==> config.mk <==
export PLATFORM = asap7
export DESIGN_NAME = logic_gate_unit
export DESIGN_NICKNAME = d
export VERILOG_FILES = /design/src/rtl/logic_gate_unit.sv
export SDC_FILE = /design/constraint.sdc
export NUM_CORES = 1
export LEC_CHECK = 0
export BUFFER_PORTS_ARGS = -buffer_cell BUFx4_ASAP7_75t_R
export CAP_MARGIN = 20
export CORE_ASPECT_RATIO = 1.25
export CORE_MARGIN = 2.5
export CORE_UTILIZATION = 42
export CORNER = BC
export DETAILED_ROUTE_END_ITERATION = 10
export PLACE_DENSITY = 0.67
export SETUP_SLACK_MARGIN = 20.0
export SLEW_MARGIN = 20
export SYNTH_ARGS = -nofsm -noshare
export SYNTH_HDL_FRONTEND = slang
export SYNTH_SLANG_ARGS = --single-unit
==> constraint.sdc <==
# times in ps, capacitances in fF
create_clock -name clk -period 190 [get_ports clk]
set_input_delay 47.5 -clock clk [delete_from_list [all_inputs] [get_ports clk]]
set_output_delay 47.5 -clock clk [all_outputs]
set_load 2 [all_outputs]
==> src/rtl/logic_gate_unit.sv <==
// Single-cycle bitwise logic unit with a valid/ready handshake on both sides.
// The unit also keeps an accumulator for ACC_NAND and a saturating count of accepted operations.
module logic_gate_unit #(
    parameter int WIDTH = 8,
    parameter int CNT_W = 16
) (
    input  logic             clk,
    input  logic             rst_n,
    input  logic             in_valid,
    output logic             in_ready,
    input  logic [WIDTH-1:0] a,
    input  logic [WIDTH-1:0] b,
    input  logic [2:0]       op,
    output logic             out_valid,
    input  logic             out_ready,
    output logic [WIDTH-1:0] y,
    output logic             y_zero,
    output logic             y_ones,
    output logic [CNT_W-1:0] op_cnt
);

    localparam logic [WIDTH-1:0] ALL_ONES = {WIDTH{1'b1}};
    localparam logic [CNT_W-1:0] CNT_MAX  = {CNT_W{1'b1}};

    logic             r_out_valid;
    logic [WIDTH-1:0] r_y;
    logic             r_y_zero;
    logic             r_y_ones;
    logic [WIDTH-1:0] r_acc;
    logic [CNT_W-1:0] r_op_cnt;

    logic             w_accept;
    logic [WIDTH-1:0] w_result;

    function automatic logic [WIDTH-1:0] gate_eval(
        input logic [2:0]       f_op,
        input logic [WIDTH-1:0] f_a,
        input logic [WIDTH-1:0] f_b,
        input logic [WIDTH-1:0] f_acc
    );
        logic [WIDTH-1:0] f_r;
        f_r = '0;
        case (f_op)
            3'd0:    f_r = f_a & f_b;
            3'd1:    f_r = ~(f_a & f_b);
            3'd2:    f_r = f_a | f_b;
            3'd3:    f_r = ~(f_a | f_b);
            3'd4:    f_r = f_a ^ f_b;
            3'd5:    f_r = ~(f_a ^ f_b);
            3'd6:    f_r = ~f_a;
            default: f_r = ~(f_a & f_acc);
        endcase
        return f_r;
    endfunction

    function automatic logic [CNT_W-1:0] sat_inc(input logic [CNT_W-1:0] f_cnt);
        return (f_cnt == CNT_MAX) ? f_cnt : f_cnt + CNT_W'(1);
    endfunction

    // Ready depends only on registered state and out_ready, never on a/b/op.
    assign in_ready = ~r_out_valid | out_ready;
    assign w_accept = in_valid & in_ready;
    assign w_result = gate_eval(op, a, b, r_acc);

    always_ff @(posedge clk) begin
        if (!rst_n) begin
            r_out_valid <= 1'b0;
            r_y         <= '0;
            r_y_zero    <= 1'b1;
            r_y_ones    <= 1'b0;
            r_acc       <= ALL_ONES;
            r_op_cnt    <= '0;
        end else if (w_accept) begin
            r_out_valid <= 1'b1;
            r_y         <= w_result;
            r_y_zero    <= (w_result == '0);
            r_y_ones    <= (w_result == ALL_ONES);
            r_acc       <= w_result;
            r_op_cnt    <= sat_inc(r_op_cnt);
        end else if (out_ready) begin
            r_out_valid <= 1'b0;
        end
    end

    assign out_valid = r_out_valid;
    assign y         = r_y;
    assign y_zero    = r_y_zero;
    assign y_ones    = r_y_ones;
    assign op_cnt    = r_op_cnt;

endmodule

* Word-level counts from Yosys, hierarchy flattened
Cells that the tools add are included.
Word-level totals: output and inout bits 28, bits of input ports 23, logic and storage cells 35, flip-flop bits (word level) 35
Cells by class: reduce and logical (&&, ||, !) cells 4, eq/ne operators 8, bitwise logic cells 13, $add $sub $neg 1, mux-type cells 3
Operators by type and width (number):
- one-hot mux 8 bit (7 select lines) | 1
- inverter 8 bit | 5
- adder 16 x 1 -> 16 bit, second input constant | 1
- AND 8 bit | 2
- == test 16 bit, second input constant | 1
- == test 3 bit, second input constant | 3
- == test 8 bit, second input constant | 1
- zero test 8 bit | 1
- bitwise OR 8 bit | 1
- XOR 8 bit | 1
- == test 3 x 2 -> 1 bit, second input constant | 2
- == test 3 x 1 -> 1 bit, second input constant | 1
- zero test 3 bit | 1
- 2-to-1 mux 1 bit | 2
- inverter 1 bit | 2
- AND reduction 2 bit | 1
- nonzero test 2 bit | 1
- AND 1 bit | 1
- bitwise OR 1 bit | 1

* Depth between registers and ports, before layout
Gate-level depths: netlist (run 1).
word-level depth 4, mapped depth 8, mapped depth without buffers 6

* Worst setup path after synthesis (run 1)
No wires, ideal clock.
path type register to register, start point reg r_op_cnt[1] (netlist: op_cnt[1]), end point reg r_op_cnt[11] (netlist: op_cnt[11]), data required time 174.7 ps, period minus slack after synthesis 207.6 ps, buffers on the path 0, setup time 15.3 ps, cell stages (with the launch flop) 7, arrival time 192.4 ps, path slack -17.6 ps, cells stage by stage DFFHQNx1 -> OR4x2 -> OR3x1 -> OR2x2 -> OR4x2 -> NAND2x1 -> OA211x2
Between the ends: longest elaborated chain between the ends 3, elaborated cells on any way between the ends 4, those cells by class add/sub: 1; eq/ne: 1; bitwise: 1; reduce/logical: 1
Ends and longest elaborated chain:
- from (decl) | RTL line 30 | logic [CNT_W-1:0] r_op_cnt;
- from (signal assigned) | RTL line 79 | r_op_cnt <= sat_inc(r_op_cnt);
- branches (longest 3 deep; another with adder 16 x 1 -> 16 bit)
Several ways; the timed one is not identified. A chain may end at the register's enable or synchronous reset.

* Final worst setup path (run 1)
start point reg r_op_cnt[0] (netlist: op_cnt[0]), end point reg r_op_cnt[11] (netlist: op_cnt[11])
The elaborated chain is that of the path after synthesis.

==> results.txt, run 1 <==
The worst reg2reg path startpoint is op_cnt[0]$_SDFFE_PN0P_. In the routed layout, each cell is associated on average with a via count of 5.98. The number of register bits inferred by synthesis came out at 35. The buffer depth of the longest clock path came out at 2.

The I/O pin total is 51. The horizontal extent of the die came out at 12.9 µm. The end of the worst hold path is out_valid$_SDFFE_PN0P_. The violation count after the first detailed-route iteration came out at 92. The capture point of the worst reg-to-reg path is op_cnt[11]$_SDFFE_PN0P_. Clock-pin slew was measured on the worst setup and hold paths at 24 ps. The setup check on the worst reg-to-reg path leaves a slack of -7 ps. The design draws 0.000679 W.

The number of endpoints with negative hold slack in the final report was 0. Routability-driven placement finished with a final weighted congestion of 0.538. STA classifies the critical path endpoint as a register.

The ratio of cells with drive above 1 in the final layout is 0.519. The final total negative setup slack came out at -19.8 ps. The total of buffers placed on input and output ports is 50. STA puts the critical path data arrival time at 230 ps. The max-slew headroom at the worst pin came out at 0.786. The share of the Yosys chip area taken by registers is 0.308. The number of global-route vias before repair is 2613. The hold-critical path depth is 3. The top cell types in the final layout, fill and taps aside, are BUFx3_ASAP7_75t_R, INVx1_ASAP7_75t_R, BUFx4_ASAP7_75t_R, DFFHQNx1_ASAP7_75t_R, AND3x1_ASAP7_75t_R. After detailed routing, the number of remaining DRC violations is 0. The number of buffers created by CTS is 5. The warning count from the yosys run is 1. The type of the setup path with the least slack is reg -> reg.

Timing analysis after detailed placement gives a worst setup slack of -30.9 ps. Summed over all layers, the global routing overflow is 0. Across the routed clock network, the largest skew measured is 3.13 ps. For this run, the leading register cell type out of synthesis is DFFHQNx1_ASAP7_75t_R.

The setup-violating endpoint count in the final report is 4. The number of clock sinks came out at 35. The vertical extent of the die came out at 14.9 µm. The flow ran to the end, but the final reports show violations. The aggregate global-route resource usage came out at 0.0476. The peak supply drop came out at 3.49 mV. The insertion delay to the later sink of the worst-skew pair came out at 38 ps. After the last flow step, the layout net total stands at 418. The final worst-path cycle share is 1.04. The power density normalized to cell area came out at 14400 mW/mm². The number of maximum-capacitance constraint violations is 0.

The first detailed-routing pass ran for 4 iterations. After synthesis, the share of flip-flops with an asynchronous set or reset is 0. The site row count came out at 36. 0 antenna diodes ended up in the layout. The average routed wire per standard cell came out at 1.63 µm. After clock tree synthesis, the flow added hold-fix buffers numbering 0. The final worst setup slack is -7.01 ps. The maximum level of the CTS H-tree came out at 2. STA classifies the critical path startpoint as a register. The net count of the mapped netlist came out at 306.

Averaged over all synthesized cells, the footprint is 0.117 µm². The data required time of the worst path came out at 223 ps. For this configuration, the core starts out at a cell density of 0.432. The placed wire-length estimate is 593 µm. For the pin with the worst max-slew slack, the measured transition is 68.6 ps. Along the worst path, the maximum fanout reaches 4. In this run the most critical hold path is launched from in_valid. The area overhead of the layout relative to synthesis is 42.0%. The number of instances in the synthesized netlist is 283. After floorplanning, the core was sized to cover 76.6 µm². The max-slew violation total from the final report came to 0.

The core occupancy in the finished layout came out at 0.614. The library cell used most frequently in the layout, excluding fill and tap cells, is BUFx3_ASAP7_75t_R. TritonCTS built the clock tree. The logic depth of the worst register-to-register path came out at 6. The final reports fail on setup timing. The synthesized netlist contains 34 unique library cells. The top achievable clock speed is 5080 MHz. The total via count after detailed routing came out at 2794. The number of routed nets with antenna violations came out at 0.

The path class of the tightest hold or removal check is in -> reg. The total standard cell area after synthesis is 33.1 µm². CTS placed an instance of BUFx2_ASAP7_75t_R at the clock tree root. The routed design has 759 µm of wire. Entering global routing, the biggest net connects 28 pins. Summed over all cells, the static leakage comes to 34.9 nW. Setup repair after global routing could not meet its margin everywhere. The global-route wire length before repair is 1.24 mm.

The die covers 193 µm². The minimum clock period after layout came out at 197 ps.
cell usage after synthesis (6+ instances only):
| library cell | n | area, µm² |
|---|---|---|
| NAND2x1_ASAP7_75t_R | 12 | 1.05 |
| OAI21x1_ASAP7_75t_R | 10 | 1.17 |
| OR3x1_ASAP7_75t_R | 17 | 1.49 |
| OA21x2_ASAP7_75t_R | 11 | 1.12 |
| AND3x1_ASAP7_75t_R | 22 | 1.92 |
| AO221x1_ASAP7_75t_R | 6 | 0.875 |
| AND4x1_ASAP7_75t_R | 10 | 1.02 |
| INVx1_ASAP7_75t_R | 47 | 2.06 |
| AND2x2_ASAP7_75t_R | 8 | 0.700 |
| DFFHQNx1_ASAP7_75t_R | 35 | 10.2 |
| MAJx2_ASAP7_75t_R | 12 | 1.57 |
| NOR2x1_ASAP7_75t_R | 7 | 0.612 |
| AO21x1_ASAP7_75t_R | 16 | 1.40 |
| OR2x2_ASAP7_75t_R | 10 | 0.875 |
| BUFx2_ASAP7_75t_R | 11 | 0.802 |
| OA211x2_ASAP7_75t_R | 19 | 2.22 |
worst max-delay path: stages (launching register included):
cell and delay (ps):
DFFHQNx1_ASAP7_75t_R 47, OR4x2_ASAP7_75t_R 38, OR3x1_ASAP7_75t_R 25, OR2x2_ASAP7_75t_R 19
OR4x2_ASAP7_75t_R 34, NAND2x1_ASAP7_75t_R 9, OA211x2_ASAP7_75t_R 19
repair_timing:
item | in CTS | in global routing
gates resized for setup | 11 | 14
pin swaps | 11 | 9
setup endpoints to repair | 26 | 36
setup buffers | 13 | 12
flip-flops by register name (all words and copies together), names as in the netlist:
| name | count |
|---|---|
| op_cnt | 16 |
| y | 8 |
| y_zero | 1 |
| y_ones | 1 |
| out_valid | 1 |
| r_acc | 8 |
routing by layer:
metal / wire, µm / GRT usage / vias up
M1: - / - / 1201
M2: 285 / 0.0983 / 1475
M3: 381 / 0.0968 / 93
M4: 72 / 0.0208 / 25
M5: 19 / 0.0151 / 0
M6: 0 / 0 / 0
M7: 0 / 0 / -
area by class of cell:
class,count,area [µm²]
Fill cell,431,29.6
Multi-Input combinational cell,185,19.7
Sequential cell,35,10.2
Timing Repair Buffer,120,12.0
Inverter,48,2.27
Clock buffer,7,0.714
Tap cell,72,2.10
metrics by stage:
stage | cell area, µm² | cells | hold slack, ps
after floorplan | 34.2 | 283 | 37.2
after global placement | 43.5 | 435 | 41.4
after detailed placement | 43.5 | 435 | 40.4
after CTS | 45.7 | 455 | 27.2
after global routing | 47.0 | 467 | 27.0
final | 47.0 | 467 | 28.0
power breakdown:
part / leakage (nW) / internal [W] / switching (W) / total, W
Clock: 0.533 / 0.0000836 / 0.0000933 / 0.000177
Combinational: 28.9 / 0.000113 / 0.0000884 / 0.000202
Sequential: 5.45 / 0.000293 / 0.00000792 / 0.000301
Total: 34.9 / 0.000490 / 0.000190 / 0.000679
logic make-up (layout without fill, tap and decap cells):
family                   count (synthesis)  in the layout  synth area share
AND/OR/NAND/NOR                         98             98             0.277
adder cells (fa/ha/maj)                 12             12            0.0476
XOR/XNOR                                 5              5            0.0247
AO/OA/AOI/OAI                           70             70             0.241
flip-flops                              35             35             0.308
buffers and inverters                   63            175             0.101
worst max path at each step:
stage                           start                       to  cells after the start
3_5_place_dp                    op[1]      y_zero$_SDFFE_PN1P_                      7
2_1_floorplan  op_cnt[0]$_SDFFE_PN0P_  op_cnt[11]$_SDFFE_PN0P_                      6
6_report       op_cnt[0]$_SDFFE_PN0P_  op_cnt[11]$_SDFFE_PN0P_                      6
4_1_cts        op_cnt[0]$_SDFFE_PN0P_  op_cnt[11]$_SDFFE_PN0P_                      6
3_3_place_gp                    op[1]      y_zero$_SDFFE_PN1P_                      7
5_1_grt        op_cnt[0]$_SDFFE_PN0P_  op_cnt[11]$_SDFFE_PN0P_                      6
Power figures use the tool's default switching activity.
==> inputs of run 2 (changes only) <==
--- a/config.mk
+++ b/config.mk
@@ -11,6 +11,7 @@
 export CORE_MARGIN = 2.5
 export CORE_UTILIZATION = 42
 export CORNER = BC
+export CTS_BUF_LIST = BUFx16f_ASAP7_75t_R
 export DETAILED_ROUTE_END_ITERATION = 10
 export PLACE_DENSITY = 0.67
 export SETUP_SLACK_MARGIN = 20.0
==> results.txt, run 2 (synthesis results as in run 1) <==
The die covers 193 µm². The net switching power of the design came out at 0.000214 W. The global-route wire length before repair is 1.21 mm.

TritonCTS built the clock tree. The antenna diode count came out at 0. The most frequent standard cell in the layout excluding fill and tap cells is BUFx4_ASAP7_75t_R.

The aggregate global-route resource usage came out at 0.0465. The min-delay analysis places its worst path in the category in -> reg. The total via count after detailed routing came out at 2728. The worst path buffer plus inverter count came out at 0. The maximum fanout encountered on the critical timing path came out at 4. The number of endpoints with negative hold slack in the final report was 0.

For this run, the number of standard cells in the final layout without fillers is 446. Traced cell by cell, the critical path runs through OR4x2 > OR3x1 > OR2x2 > OR4x2 > NAND2x1 > OA211x2. The highest-delay cell along the critical path is DFFHQNx1_ASAP7_75t_R.

The top cell types in the final layout, fill and taps aside, are BUFx4_ASAP7_75t_R, INVx1_ASAP7_75t_R, BUFx3_ASAP7_75t_R. The horizontal extent of the die is 12.9 µm. The data required time of the worst path came out at 212 ps. The number of placed instances, taps included, is 435. STA classifies the critical path startpoint as a register. The initial core utilization came out at 0.432.

After the first detailed-routing iteration, the DRC count stood at 83. In this design, the largest share of critical-path delay is due to simple AND/OR/NAND/NOR gates. Of the total power, the share spent switching nets is 0.247. The sum of internal, switching and leakage power came out at 0.000864 W. Across all hold checks on the routed design, the worst slack comes to 37.6 ps.

The insertion delay to the later sink of the worst-skew pair is 32 ps. Setup repair after global routing could not meet its margin everywhere. The type of the setup path with the least slack is reg -> reg.

The slew of the pin with the lowest slew margin is 70.4 ps. Of the total power, registers draw 0.354. The critical path's largest stage delay is 43 ps. The pin count of the biggest net entering global routing came out at 28.

The share of total power dissipated in the clock network is 0.417. The register with the most flip-flops in the layout has 16 of them. The final worst-path cycle share is 1.04. At the end of the flow, the number of nets in the layout was 397. The internal power of the cells totals 0.000650 W.

Once detail routing completed, the nets flagged for antenna violations numbered 0. In this run the static leakage power is 32.6 nW. In this run the cell area measured after placement is 43.5 µm². In this run, post-CTS hold repair placed 0 buffers. The H-tree was split into 2 levels. Measured against its own limit, the worst slew margin works out to 0.780. The DRC violation count after routing is 0. The area taken by multi-input logic gates is 19.7 µm².

The share of total power dissipated in combinational logic is 0.228. The peak supply drop is 5.67 mV. Dividing the detail-routed wire length by the instance count gives 1.65 µm.

The number of global-route vias before repair came to 2556. In the final layout, the share of cells above drive strength 1 is 0.481. The worst clock skew is 1.84 ps. The vertical extent of the die is 14.9 µm.

Setup total negative slack on the finished layout was measured at -20.5 ps. The congestion estimate from routability-driven global placement came to 0.538. The number of filler cells placed in the layout came out at 434. The final instance area came out at 46.0 µm².

Among the stages of the critical path, the cell type that occurs most often is OR4x2_ASAP7_75t_R. The final reports fail on setup timing. After layout, the worst setup slack is -7.98 ps. In the routed layout, each cell is associated on average with a via count of 6.12. Data arrives at the worst endpoint at 220 ps. The core outline area came out at 76.6 µm².

For the finished layout, the period the worst path requires is 198 ps. The buffer cell driving the clock tree root is BUFx16f_ASAP7_75t_R. The max-slew violation total from the final report came out at 0.

Dividing total power by cell area gives a power density of 18800 mW/mm². The capturing element type of the critical path is a register. The storage element area came out at 10.2 µm².

The final routed wirelength across all metal layers came out at 737 µm. During placement, the flow inserted port buffers numbering 50. The clock edge transition at the registers on the reported setup and hold paths came out at 8 ps. The number of maximum-capacitance constraint violations is 0.

The total congestion overflow is 0. Based on the critical path, the design can be clocked at up to 5050 MHz. The initialized floorplan defines 36 standard-cell rows. The total iterations of the first detailed-routing run came out at 3.

The buffer depth of the longest clock path is 2. The area overhead of the layout relative to synthesis is 38.9%. The setup-violating endpoint count in the final report is 4.

The flow ran to the end, but the final reports show violations. The I/O pin total came out at 51. The number of clock sinks came out at 35. The number of buffers created by CTS came out at 5. The wire-length estimate of the detail-placed layout is 593 µm.
==> run 2: cell types whose count changed in the layout (fill, tap and decap cells not counted), moves of 3 or more <==
| cell | before | now |
|---|---|---|
| BUFx4_ASAP7_75t_R | 35 | 47 |
| INVx2_ASAP7_75t_R | 5 | 2 |
| BUFx4f_ASAP7_75t_R | 14 | 0 |
| BUFx16f_ASAP7_75t_R | 0 | 5 |
| BUFx2_ASAP7_75t_R | 5 | 0 |
| BUFx3_ASAP7_75t_R | 65 | 44 |
| INVx1_ASAP7_75t_R | 42 | 46 |
==> run 2: worst register-to-register path: cells and delay by family (launching register included) <==
kind             cells  stage delay (ps)
AO/OA/AOI/OAI        1               20
flip-flops           1               43
AND/OR/NAND/NOR      5              126
==> run 2: area by class of cell <==
type                            instances  area share
Clock buffer                            5      0.0349
Tap cell                               72      0.0456
Sequential cell                        35       0.222
Multi-Input combinational cell        185       0.428
Timing Repair Buffer                   99       0.218
Clock inverter                          2     0.00254
Inverter                               48      0.0485
==> run 2: metal layers <==
metal  track usage  wire [µm]  vias to the layer above
M5          0.0127         18                        0
M1               -          -                     1159
M7               0          0                        -
M3          0.0951        371                      119
M2          0.0965        269                     1426
M6               0          0                        0
M4          0.0212         77                       24
==> run 2: repair_timing <==
item	CTS	global route
setup buffers	2	2
pin swaps	15	15
gates resized for setup	9	2
setup endpoints to repair	27	21
==> run 2: worst paths after layout <==
kind / startpoint / to / slack (ps) / cells past startpoint
max: op_cnt[0]$_SDFFE_PN0P_ / op_cnt[11]$_SDFFE_PN0P_ / -8 / 6
max reg2reg: op_cnt[0]$_SDFFE_PN0P_ / op_cnt[11]$_SDFFE_PN0P_ / -8 / 6
min reg2reg: y[6]$_SDFFE_PN0P_ / y[6]$_SDFFE_PN0P_ / 41 / 1
min: in_valid / out_valid$_SDFFE_PN0P_ / 38 / 3
==> run 2: power by group through the flow <==
stage	combinational, W	clock (W)	sequential (W)
6_report	0.000197	0.000361	0.000306
5_1_grt	0.000207	0.000373	0.000306
4_1_cts	0.000197	0.000362	0.000306
3_5_place_dp	0.000193	0	0.000312
3_3_place_gp	0.000191	0	0.000312
2_1_floorplan	0.000135	0	0.000311
==> run 2: metrics by stage <==
stage / utilization / worst slack [ps]
floorplan: - / -14.0
global placement: 0.567 / -29.4
detailed placement: 0.567 / -30.9
CTS: 0.597 / -10.1
global route: 0.600 / -13.2
finish: 0.600 / -7.98
==> inputs of run 3 (changes only) <==
--- a/config.mk
+++ b/config.mk
@@ -14,7 +14,6 @@
 export CTS_BUF_LIST = BUFx16f_ASAP7_75t_R
 export DETAILED_ROUTE_END_ITERATION = 10
 export PLACE_DENSITY = 0.67
-export SETUP_SLACK_MARGIN = 20.0
 export SLEW_MARGIN = 20
 export SYNTH_ARGS = -nofsm -noshare
 export SYNTH_HDL_FRONTEND = slang
==> results.txt, run 3 (synthesis results as in run 1) <==
The insertion delay to the later sink of the worst-skew pair is 32 ps. The critical path's most frequent cell is OR4x2_ASAP7_75t_R. The critical path is of the reg -> reg type.

The number of endpoints with negative hold slack in the final report is 0. Of the cells placed in the final design, the portion with a size suffix greater than 1 is 0.483. Setup repair after global routing could not meet its margin everywhere. The worst path buffer plus inverter count came out at 0.

The count of hold buffers inserted by post-cts repair came out at 0. After filler insertion, the fill cell instance count of the layout stands at 422. The top cell types in the final layout, fill and taps aside, are BUFx4_ASAP7_75t_R, INVx1_ASAP7_75t_R, BUFx3_ASAP7_75t_R. The slew of the pin with the lowest slew margin came out at 66.0 ps.

The final worst-path cycle share came out at 1.01. The site row count came out at 36. The worst setup path is launched from a register.

The static leakage came out at 32.1 nW. The most frequent standard cell in the layout excluding fill and tap cells is BUFx4_ASAP7_75t_R. The final total negative setup slack came out at -3.55 ps.

The minimum clock period after layout is 193 ps. The final routed wirelength across all metal layers is 746 µm. The clock edge transition at the registers on the reported setup and hold paths is 8 ps. The aggregate global-route resource usage came out at 0.0458. The peak supply drop came out at 6.36 mV. The I/O pin total came out at 51. The power density normalized to cell area is 19000 mW/mm². The area overhead of the layout relative to synthesis came out at 39.0%.

The core outline area came out at 76.6 µm². The average routed wire per standard cell is 1.65 µm. The maximum fanout encountered on the critical timing path is 4. STA puts the critical path data arrival time at 216 ps.

The top achievable clock speed came out at 5190 MHz. Before antenna repair, the detailed router went through 4 iterations. The antenna diode count is 0. The die area came out at 193 µm². The clock drives 35 sinks. The buffer depth of the longest clock path came out at 2. In the final design database the tool counted 401 nets.

The detail route stage leaves a number of antenna-violating nets equal to 0. Setup violations remaining at the end of the flow were counted as 2. The placed wire-length estimate is 608 µm. The number of buffers created by CTS came out at 5.

The critical path's largest stage delay came out at 39 ps. In this run the tightest slew margin relative to its limit is 0.794. The highest-delay cell along the critical path is OR4x2_ASAP7_75t_R. The violation count after the first detailed-route iteration is 51.

The total congestion overflow is 0. In this run the worst hold path is classified as in -> reg. The number of global-route vias before repair was 2538. The pin count of the biggest net entering global routing came out at 18.

The total via count after detailed routing is 2831. The worst setup path is captured at a register. The worst clock skew is 1.92 ps.

The initial core utilization is 0.432. The checks that failed: setup timing. The TritonCTS clock tree is built. From left edge to right edge, the die measures 12.9 µm. The first global-routing pass estimated 1.18 mm of wire. At the end of routability-driven placement, the weighted congestion stood at 0.527. The max-slew violation total from the final report came to 0.

The finished layout holds 451 standard cells, fillers aside. The maximum level of the CTS H-tree came out at 2. The vertical extent of the die came out at 14.9 µm. The tree is rooted in a BUFx16f_ASAP7_75t_R. The flip-flop count of the largest register after layout came out at 16. Traced cell by cell, the critical path runs through OR4x2 > OR3x1 > OR2x2 > OR4x2 > NAND2x1 > OA211x2.

The number of vias per cell is 6.28. The number of maximum-capacitance constraint violations came out at 0. The cell total after placement came out at 439. The final worst setup slack came out at -2.77 ps. Buffers placed on the I/O ports in this run total 50. The DRC violation count after routing is 0. The top cell family by delay on the critical path is simple AND/OR/NAND/NOR gates.

The data required time of the worst path is 214 ps. The flow ran to the end, but the final reports show violations.
## run 3: cell types whose count changed in the layout (fill, tap and decap cells not counted), sizes merged
cell,previous run,this run
BUF,104,107
AO31,1,2
INV,50,51
## run 3: path summary, 6_finish.rpt
check / endpoint / cells past startpoint / startpoint / slack (ps)
setup / recovery: op_cnt[11]$_SDFFE_PN0P_ / 6 / op_cnt[2]$_SDFFE_PN0P_ / -3
hold / removal: out_valid$_SDFFE_PN0P_ / 3 / in_valid / 38
setup reg to reg: op_cnt[11]$_SDFFE_PN0P_ / 6 / op_cnt[2]$_SDFFE_PN0P_ / -3
hold reg to reg: y[6]$_SDFFE_PN0P_ / 1 / y[6]$_SDFFE_PN0P_ / 41
## run 3: final cells by class
type / instances / area (µm²) / share of cell area
clock buffer: 5 / 1.60 / 0.0349
inverter: 48 / 2.17 / 0.0472
sequential: 35 / 10.2 / 0.222
multi-input combinational: 186 / 19.8 / 0.430
timing repair buffer: 102 / 9.94 / 0.216
tap: 72 / 2.10 / 0.0456
clock inverter: 3 / 0.190 / 0.00412
## run 3: worst min-delay path, delay by kind of cell
family                 cells  cell delay, ps
AOI/OAI and AO/OA          1               7
buffers and inverters      2              24
## run 3: through the flow
stage | hold WS (ps) | instance area [µm²] | setup WS, ps | power [W] | utilization
finish | 37.5 | 46.0 | -2.77 | 0.000874 | 0.600
detailed placement | 40.4 | 43.7 | -30.9 | 0.000509 | 0.571
CTS | 37.5 | 45.6 | -4.65 | 0.000875 | 0.595
global placement | 40.5 | 43.7 | -29.2 | 0.000508 | 0.571
floorplan | 37.2 | 33.8 | -14.0 | 0.000443 | -
global route | 37.3 | 46.0 | -5.25 | 0.000894 | 0.600
## run 3: power breakdown
group | internal [W] | switching [W] | total [W]
Sequential | 0.000298 | 0.00000742 | 0.000305
Clock | 0.000245 | 0.000124 | 0.000369
Combinational | 0.000111 | 0.0000884 | 0.000199
Total | 0.000654 | 0.000220 | 0.000874
## run 3: what timing repair did
action,in CTS,in global routing
resized for setup,0,0
setup buffers,1,2
cloned,0,1
pin swaps,1,3
endpoints found under the setup margin,10,5
## run 3: metal layers
layer | global-route usage | up-vias | wire length, µm
M1 | - | 1172 | -
M2 | 0.0934 | 1487 | 275
M3 | 0.0910 | 142 | 363
M4 | 0.0199 | 30 | 77
M5 | 0.0188 | 0 | 29
M6 | 0 | 0 | 0
M7 | 0 | - | 0
